### src/rtl/bist_pkg.sv
// Shared encodings and defaults for the BIST pattern generator.
// Also holds the per-family pattern-set length helper.
package bist_pkg;

  typedef enum logic [1:0] {
    MODE_EXH   = 2'd0,
    MODE_LFSR  = 2'd1,
    MODE_WALK1 = 2'd2,
    MODE_WALK0 = 2'd3
  } mode_t;

  typedef enum logic [1:0] {
    IDLE = 2'd0,
    RUN  = 2'd1,
    DONE = 2'd2
  } state_t;

  // Maximal-length Galois masks: x^8+x^6+x^5+x^4+1 and x^16+x^14+x^13+x^11+1
  localparam logic [7:0]  TAPS_W8  = 8'hB8;
  localparam logic [7:0]  SEED_W8  = 8'h01;
  localparam logic [15:0] TAPS_W16 = 16'hB400;
  localparam logic [15:0] SEED_W16 = 16'h0001;

  // Number of patterns in one set; sized for the widest legal bus (16).
  function automatic logic [16:0] mode_len(input mode_t m, input int unsigned width);
    logic [16:0] len;
    case (m)
      MODE_EXH:  len = 17'd1 << width;
      MODE_LFSR: len = (17'd1 << width) - 17'd1;
      default:   len = 17'(width);
    endcase
    return len;
  endfunction

endpackage

### src/rtl/bist_lfsr_next.sv
// Combinational Galois LFSR step: next = (s >> 1) ^ (s[0] ? TAPS : 0).
// One generate slice per bit so the feedback XORs are explicit.
module bist_lfsr_next #(
  parameter int               WIDTH = 8,
  parameter logic [WIDTH-1:0] TAPS  = WIDTH'(8'hB8)
) (
  input  logic [WIDTH-1:0] cur_state,
  output logic [WIDTH-1:0] next_state
);

  for (genvar gi = 0; gi < WIDTH; gi++) begin : g_bit
    if (gi == WIDTH - 1) begin : g_msb
      assign next_state[gi] = cur_state[0] & TAPS[gi];
    end else begin : g_low
      assign next_state[gi] = cur_state[gi+1] ^ (cur_state[0] & TAPS[gi]);
    end
  end

endmodule

### src/rtl/bist_pattern_gen.sv
// BIST stimulus source: streams one complete pattern set (exhaustive, LFSR,
// walking-one or walking-zero) over valid/ready, tagging each with its ordinal.
module bist_pattern_gen
  import bist_pkg::*;
#(
  parameter int               WIDTH     = 8,
  parameter logic [WIDTH-1:0] LFSR_TAPS = WIDTH'(TAPS_W8),
  parameter logic [WIDTH-1:0] LFSR_SEED = WIDTH'(SEED_W8)
) (
  input  logic             clk,
  input  logic             rst,
  input  logic             start,
  input  logic [1:0]       mode,
  input  logic             pat_ready,
  output logic             pat_valid,
  output logic [WIDTH-1:0] pat_data,
  output logic [WIDTH:0]   pat_index,
  output logic             busy,
  output logic             done
);

  // An all-zero seed would lock the LFSR, so it is promoted to 1.
  localparam logic [WIDTH-1:0] SEED_EFF = (LFSR_SEED == '0) ? WIDTH'(1) : LFSR_SEED;

  state_t           state_reg, state_next;
  mode_t            mode_reg, mode_next;
  logic [WIDTH-1:0] pat_reg, pat_next;
  logic [WIDTH:0]   index_reg, index_next;

  logic [WIDTH-1:0] lfsr_step;
  logic [WIDTH-1:0] first_pat;
  logic [WIDTH-1:0] step_pat;
  logic [WIDTH:0]   last_index;
  logic             start_accept;
  logic             xfer;
  logic             final_xfer;

  bist_lfsr_next #(
    .WIDTH (WIDTH),
    .TAPS  (LFSR_TAPS)
  ) u_lfsr (
    .cur_state  (pat_reg),
    .next_state (lfsr_step)
  );

  assign start_accept = start && (state_reg == IDLE || state_reg == DONE);
  assign xfer         = (state_reg == RUN) && pat_ready;
  assign last_index   = (WIDTH+1)'(mode_len(mode_reg, WIDTH) - 17'd1);
  assign final_xfer   = xfer && (index_reg == last_index);

  // First pattern depends on the mode being requested, not the latched one.
  always_comb begin
    first_pat = '0;
    case (mode_t'(mode))
      MODE_EXH:   first_pat = '0;
      MODE_LFSR:  first_pat = SEED_EFF;
      MODE_WALK1: first_pat = WIDTH'(1);
      MODE_WALK0: first_pat = ~WIDTH'(1);
      default:    first_pat = '0;
    endcase
  end

  always_comb begin
    step_pat = pat_reg;
    case (mode_reg)
      MODE_EXH:   step_pat = pat_reg + WIDTH'(1);
      MODE_LFSR:  step_pat = lfsr_step;
      MODE_WALK1: step_pat = {pat_reg[WIDTH-2:0], 1'b0};
      MODE_WALK0: step_pat = {pat_reg[WIDTH-2:0], 1'b1};
      default:    step_pat = pat_reg;
    endcase
  end

  // FSM: state register
  always_ff @(posedge clk or posedge rst) begin
    if (rst) begin
      state_reg <= IDLE;
    end else begin
      state_reg <= state_next;
    end
  end

  // FSM: next-state logic; start is only honoured outside RUN
  always_comb begin
    state_next = state_reg;
    case (state_reg)
      IDLE:    if (start) state_next = RUN;
      DONE:    if (start) state_next = RUN;
      RUN:     if (final_xfer) state_next = DONE;
      default: state_next = IDLE;
    endcase
  end

  // FSM: outputs
  always_comb begin
    pat_valid = 1'b0;
    busy      = 1'b0;
    done      = 1'b0;
    case (state_reg)
      RUN: begin
        pat_valid = 1'b1;
        busy      = 1'b1;
      end
      DONE:    done = 1'b1;
      default: ;
    endcase
  end

  // Pattern/index only move on a non-final transfer so DONE keeps the last one.
  always_comb begin
    mode_next  = mode_reg;
    pat_next   = pat_reg;
    index_next = index_reg;
    if (start_accept) begin
      mode_next  = mode_t'(mode);
      pat_next   = first_pat;
      index_next = '0;
    end else if (xfer && !final_xfer) begin
      pat_next   = step_pat;
      index_next = index_reg + (WIDTH+1)'(1);
    end
  end

  always_ff @(posedge clk or posedge rst) begin
    if (rst) begin
      mode_reg  <= MODE_EXH;
      pat_reg   <= '0;
      index_reg <= '0;
    end else begin
      mode_reg  <= mode_next;
      pat_reg   <= pat_next;
      index_reg <= index_next;
    end
  end

  assign pat_data  = pat_reg;
  assign pat_index = index_reg;

endmodule

### config.mk
export PLATFORM = asap7
export DESIGN_NAME = bist_pattern_gen
export DESIGN_NICKNAME = d
export VERILOG_FILES = /design/src/rtl/bist_pkg.sv /design/src/rtl/bist_lfsr_next.sv /design/src/rtl/bist_pattern_gen.sv
export SDC_FILE = /design/constraint.sdc
export NUM_CORES = 1
export LEC_CHECK = 0
export CAP_MARGIN = 20
export CORE_AREA = 1.5 1.5 8.9 9.1
export CORNER = BC
export DETAILED_ROUTE_END_ITERATION = 8
export DIE_AREA = 0 0 10.4 10.6
export DONT_BUFFER_PORTS = 1
export PLACE_DENSITY = 0.65
export SETUP_SLACK_MARGIN = 10.0
export SLEW_MARGIN = 20
export SYNTH_ARGS = -nofsm -noshare
export SYNTH_HDL_FRONTEND = slang
export SYNTH_SLANG_ARGS = --single-unit
### constraint.sdc
# times in ps, capacitances in fF
create_clock -name clk -period 230 [get_ports clk]
set_input_delay 23 -clock clk [delete_from_list [all_inputs] [get_ports clk]]
set_output_delay 23 -clock clk [all_outputs]
set_load 1 [all_outputs]
# Word-level counts from Yosys, hierarchy flattened
# Cells that the tools add are included.
totals:
  mem_bits_rw: 0
  romBits: 0
  n_memories: 0
  in_bits: 6
  latch_bits: 0
  wordCells: 46
  regBits: 21
classes:
  bitwise: 3
  eq_ne: 11
  n_mux: 12
  multipliers: 0
  shift: 0
  add_sub_neg: 3
  div: 0
  order_cmp: 0
  reduce_logical: 13
ops:
  columns: ["cell", "count"]
  rows:
  - ["$pmux 8 s4", 1]
  - ["$pmux 8 s3", 1]
  - ["$mux 9", 2]
  - ["$pmux 9 s2", 1]
  - ["$mux 8", 2]
  - ["$eq 2x2->1 const B", 5]
  - ["$add 9x1->9 const B", 1]
  - ["$eq 9x9->1", 1]
  - ["$sub 9x1->9 const B", 1]
  - ["$add 8x1->8 const B", 1]
  - ["$eq 2x1->1 const B", 3]
  - ["$logic_not 2->1", 3]
  - ["$logic_and 1x1->1", 4]
  - ["$mux 2", 2]
  - ["$pmux 2 s2", 1]
  - ["$reduce_or 2->1", 2]
  - ["$xor 1x1->1", 3]
  - ["$mux 1", 2]
  - ["$ne 2x1->1 const B", 1]
  - ["$ne 2x2->1 const B", 1]
  - ["$reduce_and 2->1", 1]
  - ["$reduce_bool 2->1", 1]
  - ["$logic_not 1->1", 1]
  - ["$logic_or 1x1->1", 1]

# Depth between registers and ports, before layout
# Gate-level depths: netlist of the first run.
depth:
  word_depth: 9
  ltp_mapped: 8
  depth_no_buf: 5

# Hierarchy
# A second synthesis of the first run with hierarchy kept.
hier_totals:
  hier_cells: 183
  hier_area_um2: 23.940
by_module_without_submodules:
  columns: ["mod", "area_each_um2", "n_inst", "cells_each"]
  rows:
  - ["bist_pattern_gen", 23.051, 1, 175]
  - ["bist_lfsr_next", 0.889, 1, 8]

# Least setup slack after synthesis of the first run
# OpenSTA, ideal clock, no wires.
synth_timing:
  kind: "register -> register"
  from: "register index_reg[4], in the netlist pat_index[4]"
  to: "register pat_reg[5], in the netlist pat_data[5]"
  period_less_slack_ps: 222.6
  path_buffers: 2
  slack_ps: 7.4
  t_arrival_ps: 216.7
  required_ps: 224.1
  path_stages_with_launch: 8
  setup_time_ps: 5.9
  path_cell_list: "DFFASRHQNx1 OR4x1 OR4x1 AO221x1 BUFx6f AO21x1 BUFx6f OA211x2"
synth_via:
  elab_chain_cells: 5
synth_rtl:
  columns: ["item", "line_no", "text"]
  rows:
  - ["from (decl)", "bist_pattern_gen.sv:28", "logic [WIDTH:0] index_reg, index_next;"]
  - ["from (signal assigned)", "bist_pattern_gen.sv:132", "index_reg <= index_next;"]
  - ["$eq 9x9->1", "bist_pattern_gen.sv:49", "assign final_xfer = xfer && (index_reg == last_index);"]
  - ["$logic_and 1x1->1", "bist_pattern_gen.sv:49", null]
  - ["$logic_not 1->1", "bist_pattern_gen.sv:118", "end else if (xfer && !final_xfer) begin"]
  - ["$logic_and 1x1->1", "bist_pattern_gen.sv:118", null]
  - ["$reduce_bool 2->1 (no line)", null, null]
  - ["to (signal assigned)", "bist_pattern_gen.sv:131", "pat_reg <= pat_next;"]
  - ["to (decl)", "bist_pattern_gen.sv:27", "logic [WIDTH-1:0] pat_reg, pat_next;"]
# Every way passes these cells.
# A chain may end at the register's enable or synchronous reset.

# Worst setup path after layout of the first run
layout_timing:
  from: "register index_reg[6], in the netlist pat_index[6]"
  to: "register index_reg[1], in the netlist pat_index[1]"
layout_via:
  elab_chain_cells: 5
layout_rtl:
  columns: ["item", "line_no"]
  rows:
  - ["$eq 9x9->1", "bist_pattern_gen.sv:49"]
  - ["$logic_and 1x1->1", "bist_pattern_gen.sv:49"]
  - ["$logic_not 1->1", "bist_pattern_gen.sv:118"]
  - ["$logic_and 1x1->1", "bist_pattern_gen.sv:118"]
  - ["$reduce_bool 2->1 (no line)", null]
# Every way passes these cells.

==> results of run 1 <==
logic make-up (layout without fill, tap and decap cells):
family,Yosys count,in the layout
AO/OA/AOI/OAI,61,61
AND/OR/NAND/NOR,59,59
buffers and inverters,37,50
flip-flops,21,21
XOR/XNOR,5,5
other,1,21
worst max path at each step:
stage,endpoint
after floorplan,pat_data[5]
after global placement,pat_data[5]
after detailed placement,pat_data[5]
after CTS,pat_data[5]
after global routing,pat_index[1]
final,pat_index[1]
Yosys cell counts, types with 3 or more instances:
library cell and n:
XNOR2x2 3, BUFx2 7, AND2x2 6, INVx1 25, AND4x1 3, NOR2x1 6
AND3x1 8, OR4x1 7, OR5x1 5, OA211x2 15, OR3x1 9, DFFASRHQNx1 21
NAND2x1 11, AO32x1 3, OA21x2 10, BUFx6f 3, AOI21x1 6, AO221x1 3
AO21x1 14
worst max-delay path: cells and delay by family, from the launching register on:
kind | cells | cell delay [ps]
simple gates | 2 | 70
flops | 1 | 53
buf+inv | 1 | 20
compound gates | 3 | 68
area by class of cell:
| cell class | instances | area, sq um |
|---|---|---|
| tie cells | 21 | 0.919 |
| flip-flops and latches | 21 | 7.96 |
| fillers | 309 | 26.2 |
| repair buffers | 20 | 1.71 |
| clock buffers | 4 | 0.452 |
| inverters | 26 | 1.15 |
| well taps | 54 | 1.57 |
| multi-input cells | 125 | 13.6 |
through the flow:
stage	utilization	cells	worst slack [ps]	cell area (sq um)	power [mW]
floorplan	-	204	8.27	24.6	0.815
global placement	0.495	262	17.9	26.5	0.897
detailed placement	0.495	262	12.9	26.5	0.903
CTS	0.507	269	10.0	27.1	0.994
global route	0.511	271	11.0	27.3	1.03
finish	0.511	271	15.1	27.3	0.994
per-layer routing:
metal,routed length [um],vias up,GRT usage
M7,0,-,0
M6,0,0,0
M5,22,0,0.0160
M4,49,22,0.0169
M3,268,98,0.125
M2,205,1049,0.134
M1,-,713,-
power groups by stage:
stage | registers (mW) | logic [mW] | clock network [mW]
5_1_grt | 0.265 | 0.669 | 0.0956
3_5_place_dp | 0.265 | 0.639 | 0
3_3_place_gp | 0.263 | 0.634 | 0
4_1_cts | 0.260 | 0.642 | 0.0915
2_1_floorplan | 0.275 | 0.540 | 0
6_report | 0.261 | 0.642 | 0.0910
what timing repair did:
item	in CTS	in global routing
hold buffers	3	0
setup buffers	0	2
endpoints found under the hold margin	5	0
endpoints found under the setup margin	0	4
resized for setup	0	1
==> results_dict.tcl, run 1 <==
set metrics [dict create \
    die_area_sq_um 110 \
    min_period_over_period 0.934 \
    boundaryPins 26 \
    hold_violations 0 \
    slew_viol_final 0 \
    seq_power_share 0.262 \
    path_common_cell "OR4x1" \
    hp-class "input pin to register" \
    syn_area_sq_um 23.8 \
    rows 27 \
    route.detailed.wl_per_inst_um 2.01 \
    rr_worst_depth 6 \
    worstMarginPinSlew_ps 127 \
    r2r_start "pat_index[6]" \
    ctsRootBufferMaster "BUFx2" \
    die_w_um 10.4 \
    wirelength_um 546 \
    crit_chain "OR4x1, OR4x1, AO221x1, BUFx3, AO21x1, OA211x2" \
    drt-initial-drc-count 64 \
    worstPathMaxFanout 8 \
    finClkSkew_ps 2.97 \
    finalSetupViolations 0 \
    drc 0 \
    area_growth_pct 15.1 \
    avgSynthCellArea_sq_um 0.129 \
    cp.required_ps 263 \
    io_buffer_count 0 \
    clk_latency_ps 35 \
    synth_area_leaders "DFFASRHQNx1 (34%), OA211x2 (7.4%), AO21x1 (5.2%)" \
    final_common_cell "INVx1" \
    r2r_setup_slack_ps 15 \
    rsz0062_at_grt "no" \
    swShare 0.426 \
    via_count 1882 \
    via_per_inst 6.94 \
    cts-htree-levels 1 \
    mostFrequentLayoutCells "INVx1 (25), DFFASRHQNx1 (21), TIEHIx1 (21), BUFx3 (17), OA211x2 (15)" \
    core_sq_um 53.5 \
    slew_headroom 0.602 \
    cpPeakStageDelay_ps 53 \
    grt_overflow 0 \
    antenna_left 0 \
    holdWs_ps 1.30 \
    grt_pass1_wl_um 880 \
    synth-seq-cells 21 \
    ir_drop_v 0.00556 \
    final_nets 224 \
    n_antenna_cell 0 \
    synth_comb_area_leader "compound AO/OA/AOI/OAI gates" \
    timing.final.crit_period_ps 215 \
    ys_dominant_reg_cell "DFFASRHQNx1" \
    cts_buffers 3 \
    yosysSeqAreaShare 0.335 \
    synth-xor-area-share 0.0338 \
    cp-startpoint "pat_index[6]" \
    synth_warnings 1 \
    cts.sinks 21 \
    internal-power_mw 0.570 \
    power_frac_comb 0.646 \
    timing.rr.end "pat_index[1]" \
    power.leakage_nw 14.2 \
    finalSetupTns_ps 0 \
    crit_type "register to register" \
    synth_top_area_frac 0.335 \
    synth-compound-area-share 0.301 \
    cp.arrival_ps 248 \
    end_kind "register" \
    grt_max_degree 22 \
    worstSetupStartpointType "register" \
    worstHoldStart "mode[0]" \
    hold_depth 2 \
    cap_viol_max_count 0 \
    die_h_um 10.6 \
    max_freq_mhz 4650 \
    dr.pass1.iters 4 \
    crit_path_top_delay_cell "DFFASRHQNx1" \
    largest_register_ffs 9 \
    switching_power_mw 0.424 \
    initial_utilization 0.444 \
    synth_fa_ha_area_frac 0 \
    syn_inst 184 \
    gp_congestion 0.511 \
    hpwl_um 425 \
    synthSimpleGateAreaFrac 0.236 \
    synth_top_cell_by_area "DFFASRHQNx1" \
    hold_end "pat_data[2]" \
    final_layout_size_suffix_gt1_frac 0.313 \
    p_clk_frac 0.092 \
    power_per_cell_area_nw_per_um2 36400 \
    ys_types 34 \
    synthArstFlopShare 1.00 \
    path_clk_slew_ps 27 \
    cts_tree "done" \
    grt_use_total 0.0605 \
    status "finished clean" \
    clock_path_buffers 2 \
    grt_pass1_vias 1736 \
]
(Power assumes the default switching activity.)
==> run 2, diff against run 1 <==
--- a/config.mk
+++ b/config.mk
@@ -6,10 +6,10 @@
 export NUM_CORES = 1
 export LEC_CHECK = 0
 export CAP_MARGIN = 20
-export CORE_AREA = 1.5 1.5 8.9 9.1
+export CORE_AREA = 1.2 1.2 8.6 8.8
 export CORNER = BC
 export DETAILED_ROUTE_END_ITERATION = 8
-export DIE_AREA = 0 0 10.4 10.6
+export DIE_AREA = 0 0 9.8 10
 export DONT_BUFFER_PORTS = 1
 export PLACE_DENSITY = 0.65
 export SETUP_SLACK_MARGIN = 10.0
==> run 2 against run 1 <==
Net effect:
- first-iteration DRC count rose by 14%
- critical path depth did not move
- highest routed layer unchanged
- via count rose by 3.3%
- register-to-register slack barely moved
- largest cell class unchanged
- wire length fell by 2.6%
- die area fell by 11%
- largest power group unchanged
- power fell by 2.6%
- critical endpoint is now pat_data[2]
- clock power fell by 29%
==> results_dict.tcl, run 2 (synthesis results as in run 1) <==
set metrics [dict create \
    setup_ws_ps 14.0 \
    clk_latency_ps 35 \
    ctsRootBufferMaster "BUFx2" \
    timing.final.crit_period_ps 216 \
    worstPathMaxFanout 8 \
    wl_m4_um 59 \
    cp.required_ps 252 \
    slew_headroom 0.594 \
    area_growth_pct 13.7 \
    min_period_over_period 0.939 \
    die_area_sq_um 98.0 \
    power_per_cell_area_nw_per_um2 35900 \
    routed-wl-m3_um 265 \
    clock_path_buffers 2 \
    final_cells 269 \
    hp-class "input pin to register" \
    crit_path_top_delay_cell "DFFASRHQNx1" \
    io_buffer_count 0 \
    core_sq_um 53.5 \
    antenna_left 0 \
    final_common_cell "INVx1" \
    finalSetupTns_ps 0 \
    crit_type "register to register" \
    final_layout_size_suffix_gt1_frac 0.307 \
    status "finished clean" \
    initial_utilization 0.444 \
    grt_overflow 0 \
    mostFrequentLayoutCells "INVx1 (25), DFFASRHQNx1 (21), TIEHIx1 (21), OA211x2 (15), BUFx3 (15)" \
    route.detailed.wl_per_inst_um 1.98 \
    worstSetupStartpointType "register" \
    via_per_inst 7.23 \
    path_common_cell "OR4x1" \
    drt-initial-drc-count 73 \
    end_kind "register" \
    final_core_util 0.504 \
    hold_violations 0 \
    max_freq_mhz 4630 \
    power.leakage_nw 13.7 \
    rows 27 \
    ir_drop_v 0.00657 \
    gp_congestion 0.544 \
    dp.cells 262 \
    die_w_um 9.80 \
    die_h_um 10 \
    hpwl_um 410 \
    finalSetupViolations 0 \
    worstMarginPinSlew_ps 130 \
    grt_pass1_vias 1728 \
    cts_buffers 3 \
    rsz0062_at_grt "no" \
    boundaryPins 26 \
    largest_register_ffs 9 \
    cp.arrival_ps 238 \
    drc 0 \
    wirelength_um 532 \
    cap_viol_max_count 0 \
    dr.pass1.iters 4 \
    path_clk_slew_ps 26 \
    place_ws_ps 16.0 \
    grt_max_degree 22 \
    slew_viol_final 0 \
    grt_pass1_wl_um 850 \
    grt_use_total 0.0665 \
    power_mw 0.969 \
    cts_tree "done" \
    m2_length_um 189 \
    crit_chain "OR4x1, OR4x1, AO221x1, BUFx3, AO32x1, AOI21x1" \
    finClkSkew_ps 3.06 \
    cts_setup_buffers 0 \
    cts-htree-levels 1 \
    via_count 1945 \
    cts.sinks 21 \
    n_antenna_cell 0 \
    final_nets 222 \
    cpPeakStageDelay_ps 54 \
]
[run 2: metrics by stage]
| step | hold WS [ps] | cell area (sq um) |
|---|---|---|
| finish | 1.37 | 27.0 |
| global route | 0.503 | 27.0 |
| CTS | 0.269 | 27.0 |
| detailed placement | 29.0 | 26.5 |
| global placement | 29.3 | 26.5 |
| floorplan | 27.9 | 24.6 |
[run 2: per-layer routing]
metal | vias to the layer above | GRT usage | share of wire
M4 | 23 | 0.0176 | 0.11
M6 | 0 | 0 | 0
M1 | 709 | - | -
M7 | - | 0 | 0
M5 | 0 | 0.0165 | 0.034
M3 | 136 | 0.141 | 0.50
M2 | 1077 | 0.145 | 0.36
[run 2: worst max-delay path, delay by kind of cell (launching register included)]
family          cells  cell delay [ps]
simple gates        2               69
flops               1               54
buf+inv             1               20
compound gates      3               58
[run 2: layout make-up]
cell class / instances / area (sq um)
Fill cell: 296 / 26.5
Tie cell: 21 / 0.919
Multi-Input combinational cell: 125 / 13.6
Clock buffer: 4 / 0.292
Inverter: 26 / 1.15
Tap cell: 54 / 1.57
Timing Repair Buffer: 18 / 1.53
Sequential cell: 21 / 7.96
[run 2: timing repair]
| item | CTS | global route |
|---|---|---|
| hold endpoints to repair | 5 | 0 |
| gates resized for setup | 0 | 1 |
| setup endpoints to repair | 0 | 1 |
| hold buffers | 3 | 0 |
[run 2: path summary, 6_finish.rpt]
check,slack [ps],start,to,depth (start not counted)
hold / removal,1,mode[0],pat_data[2],2
min in group asynchronous,2,rst,state_reg[1],1
setup reg to reg,14,pat_index[5],pat_data[2],6
hold reg to reg,47,pat_data[7],pat_data[7],1
max in group asynchronous,203,rst,pat_data[4],1
setup / recovery,14,pat_index[5],pat_data[2],6
[run 2: power breakdown]
group	leakage, nW	switching [mW]	total [mW]	internal (mW)
Combinational	11.1	0.321	0.644	0.323
Clock	0.174	0.0415	0.0648	0.0233
Sequential	2.40	0.0599	0.260	0.200
Total	13.7	0.422	0.969	0.546
==> run 3, diff against run 2 <==
--- a/config.mk
+++ b/config.mk
@@ -6,10 +6,10 @@
 export NUM_CORES = 1
 export LEC_CHECK = 0
 export CAP_MARGIN = 20
-export CORE_AREA = 1.2 1.2 8.6 8.8
+export CORE_AREA = 1 1 8.4 8.6
 export CORNER = BC
 export DETAILED_ROUTE_END_ITERATION = 8
-export DIE_AREA = 0 0 9.8 10
+export DIE_AREA = 0 0 9.4 9.6
 export DONT_BUFFER_PORTS = 1
 export PLACE_DENSITY = 0.65
 export SETUP_SLACK_MARGIN = 10.0
==> run 3 against run 2 <==
Net effect:
- register-to-register slack got worse by 4 ps
- critical path type unchanged
- largest power group unchanged
- combinational power is 0.9% lower
- die area decreased by 7.9%
- count of clock-buffer cells in the layout is the same
- sequential cell count is the same
==> results_dict.tcl, run 3 (synthesis results as in run 1) <==
set metrics [dict create \
    finalSetupViolations 0 \
    final_common_cell "INVx1" \
    finClkSkew_ps 3.53 \
    largest_register_ffs 9 \
    cts_tree "done" \
    cts_resized 0 \
    grt_overflow 0 \
    n_antenna_cell 0 \
    worstPathMaxFanout 7 \
    io_buffer_count 0 \
    timing.final.crit_period_ps 220 \
    drc 0 \
    die_w_um 9.40 \
    grt_pass1_wl_um 812 \
    final_layout_size_suffix_gt1_frac 0.302 \
    min_period_over_period 0.957 \
    route.detailed.wl_per_inst_um 1.96 \
    clock_path_buffers 2 \
    die_area_sq_um 90.2 \
    ir_drop_v 0.00637 \
    r2r_setup_slack_ps 10 \
    rr_worst_depth 5 \
    cts_buffers 3 \
    mostFrequentLayoutCells "INVx1 (25), DFFASRHQNx1 (21), TIEHIx1 (21), OA211x2 (15), BUFx3 (15)" \
    grt_pass1_vias 1732 \
    power_per_cell_area_nw_per_um2 36500 \
    path_clk_slew_ps 29 \
    seq_power_share 0.263 \
    via_per_inst 7.22 \
    gp_congestion 0.523 \
    worstMarginPinSlew_ps 130 \
    swShare 0.427 \
    wl_m4_um 48 \
    hold_violations 0 \
    hpwl_um 400 \
    area_growth_pct 14.3 \
    cts.sinks 21 \
    place_ws_ps 15.5 \
    cp.arrival_ps 252 \
    cp.required_ps 262 \
    slew_headroom 0.594 \
    routed-wl-m3_um 263 \
    max_freq_mhz 4540 \
    end_kind "register" \
    internal-power_mw 0.567 \
    cap_viol_max_count 0 \
    switching_power_mw 0.423 \
    wirelength_um 527 \
    holdWs_ps 0.996 \
    rows 27 \
    antenna_left 0 \
    top_layer "M5" \
    drt-initial-drc-count 69 \
    hp-class "input pin to async pin" \
    r2r_start "pat_index[5]" \
    power_frac_comb 0.644 \
    timing.rr.end "pat_data[5]" \
    status "finished clean" \
    setup_ws_ps 9.97 \
    clk_latency_ps 36 \
    core_sq_um 53.5 \
    initial_utilization 0.444 \
    slew_viol_final 0 \
    crit_type "register to register" \
    grt_max_degree 22 \
    rsz0062_at_grt "no" \
    dr.pass1.iters 4 \
    p_clk_frac 0.093 \
    final_nets 222 \
    die_h_um 9.60 \
    cts-htree-levels 1 \
    boundaryPins 26 \
    power.leakage_nw 13.9 \
    via_count 1942 \
    grt_use_total 0.0704 \
    finalSetupTns_ps 0 \
    m2_length_um 194 \
    ctsRootBufferMaster "BUFx2" \
    worstSetupStartpointType "register" \
]
-- run 3: cell types whose count changed in the layout (fill, tap and decap cells not counted) --
cell,before,now
AO21x1,13,14
AO21x2,1,0
BUFx12,0,1
BUFx2,7,6
-- run 3: how the worst max path moves through the flow --
stage                            start           to  cells after the start
after floorplan           pat_index[4]  pat_data[5]                      7
after global placement    pat_index[6]  pat_data[5]                      5
after detailed placement  pat_index[5]  pat_data[5]                      5
after CTS                 pat_index[5]  pat_data[5]                      5
after global routing      pat_index[5]  pat_data[5]                      5
final                     pat_index[5]  pat_data[5]                      5
-- run 3: critical path: stages (launching register included) --
cell         delay, ps
DFFASRHQNx1         54
OR4x1               34
OR4x1               35
AO221x1             26
AO21x1              34
OA211x2             32
-- run 3: stage by stage --
| stage | util | power [mW] | instance area (sq um) | instances |
|---|---|---|---|---|
| after floorplan | - | 0.815 | 24.6 | 204 |
| after global placement | 0.493 | 0.891 | 26.4 | 261 |
| after detailed placement | 0.493 | 0.897 | 26.4 | 261 |
| after CTS | 0.505 | 0.989 | 27.1 | 268 |
| after global routing | 0.507 | 1.02 | 27.1 | 269 |
| final | 0.507 | 0.991 | 27.1 | 269 |
-- run 3: power groups by stage --
stage / logic [mW] / clock network (mW) / registers [mW]
2_1_floorplan: 0.540 / 0 / 0.275
3_3_place_gp: 0.628 / 0 / 0.263
3_5_place_dp: 0.633 / 0 / 0.264
4_1_cts: 0.637 / 0.0923 / 0.260
5_1_grt: 0.662 / 0.0966 / 0.264
6_report: 0.638 / 0.0921 / 0.261
-- run 3: what timing repair did --
action / in CTS / in global routing
hold buffers: 3 / 0
setup endpoints to repair: 0 / 2
hold endpoints to repair: 5 / 0
setup buffers: 0 / 1
-- run 3: area by class of cell --
| cell class | count | area [sq um] |
|---|---|---|
| Fill cell | 288 | 26.4 |
| Tap cell | 54 | 1.57 |
| Inverter | 26 | 1.15 |
| Sequential cell | 21 | 7.96 |
| Multi-Input combinational cell | 125 | 13.6 |
| Clock buffer | 4 | 0.452 |
| Tie cell | 21 | 0.919 |
| Timing Repair Buffer | 18 | 1.53 |
-- run 3: layer usage --
layer	up-vias	GRT usage
M3	135	0.153
M4	26	0.0187
M2	1072	0.152
M6	0	0
M5	0	0.0161
M7	-	0
M1	709	-
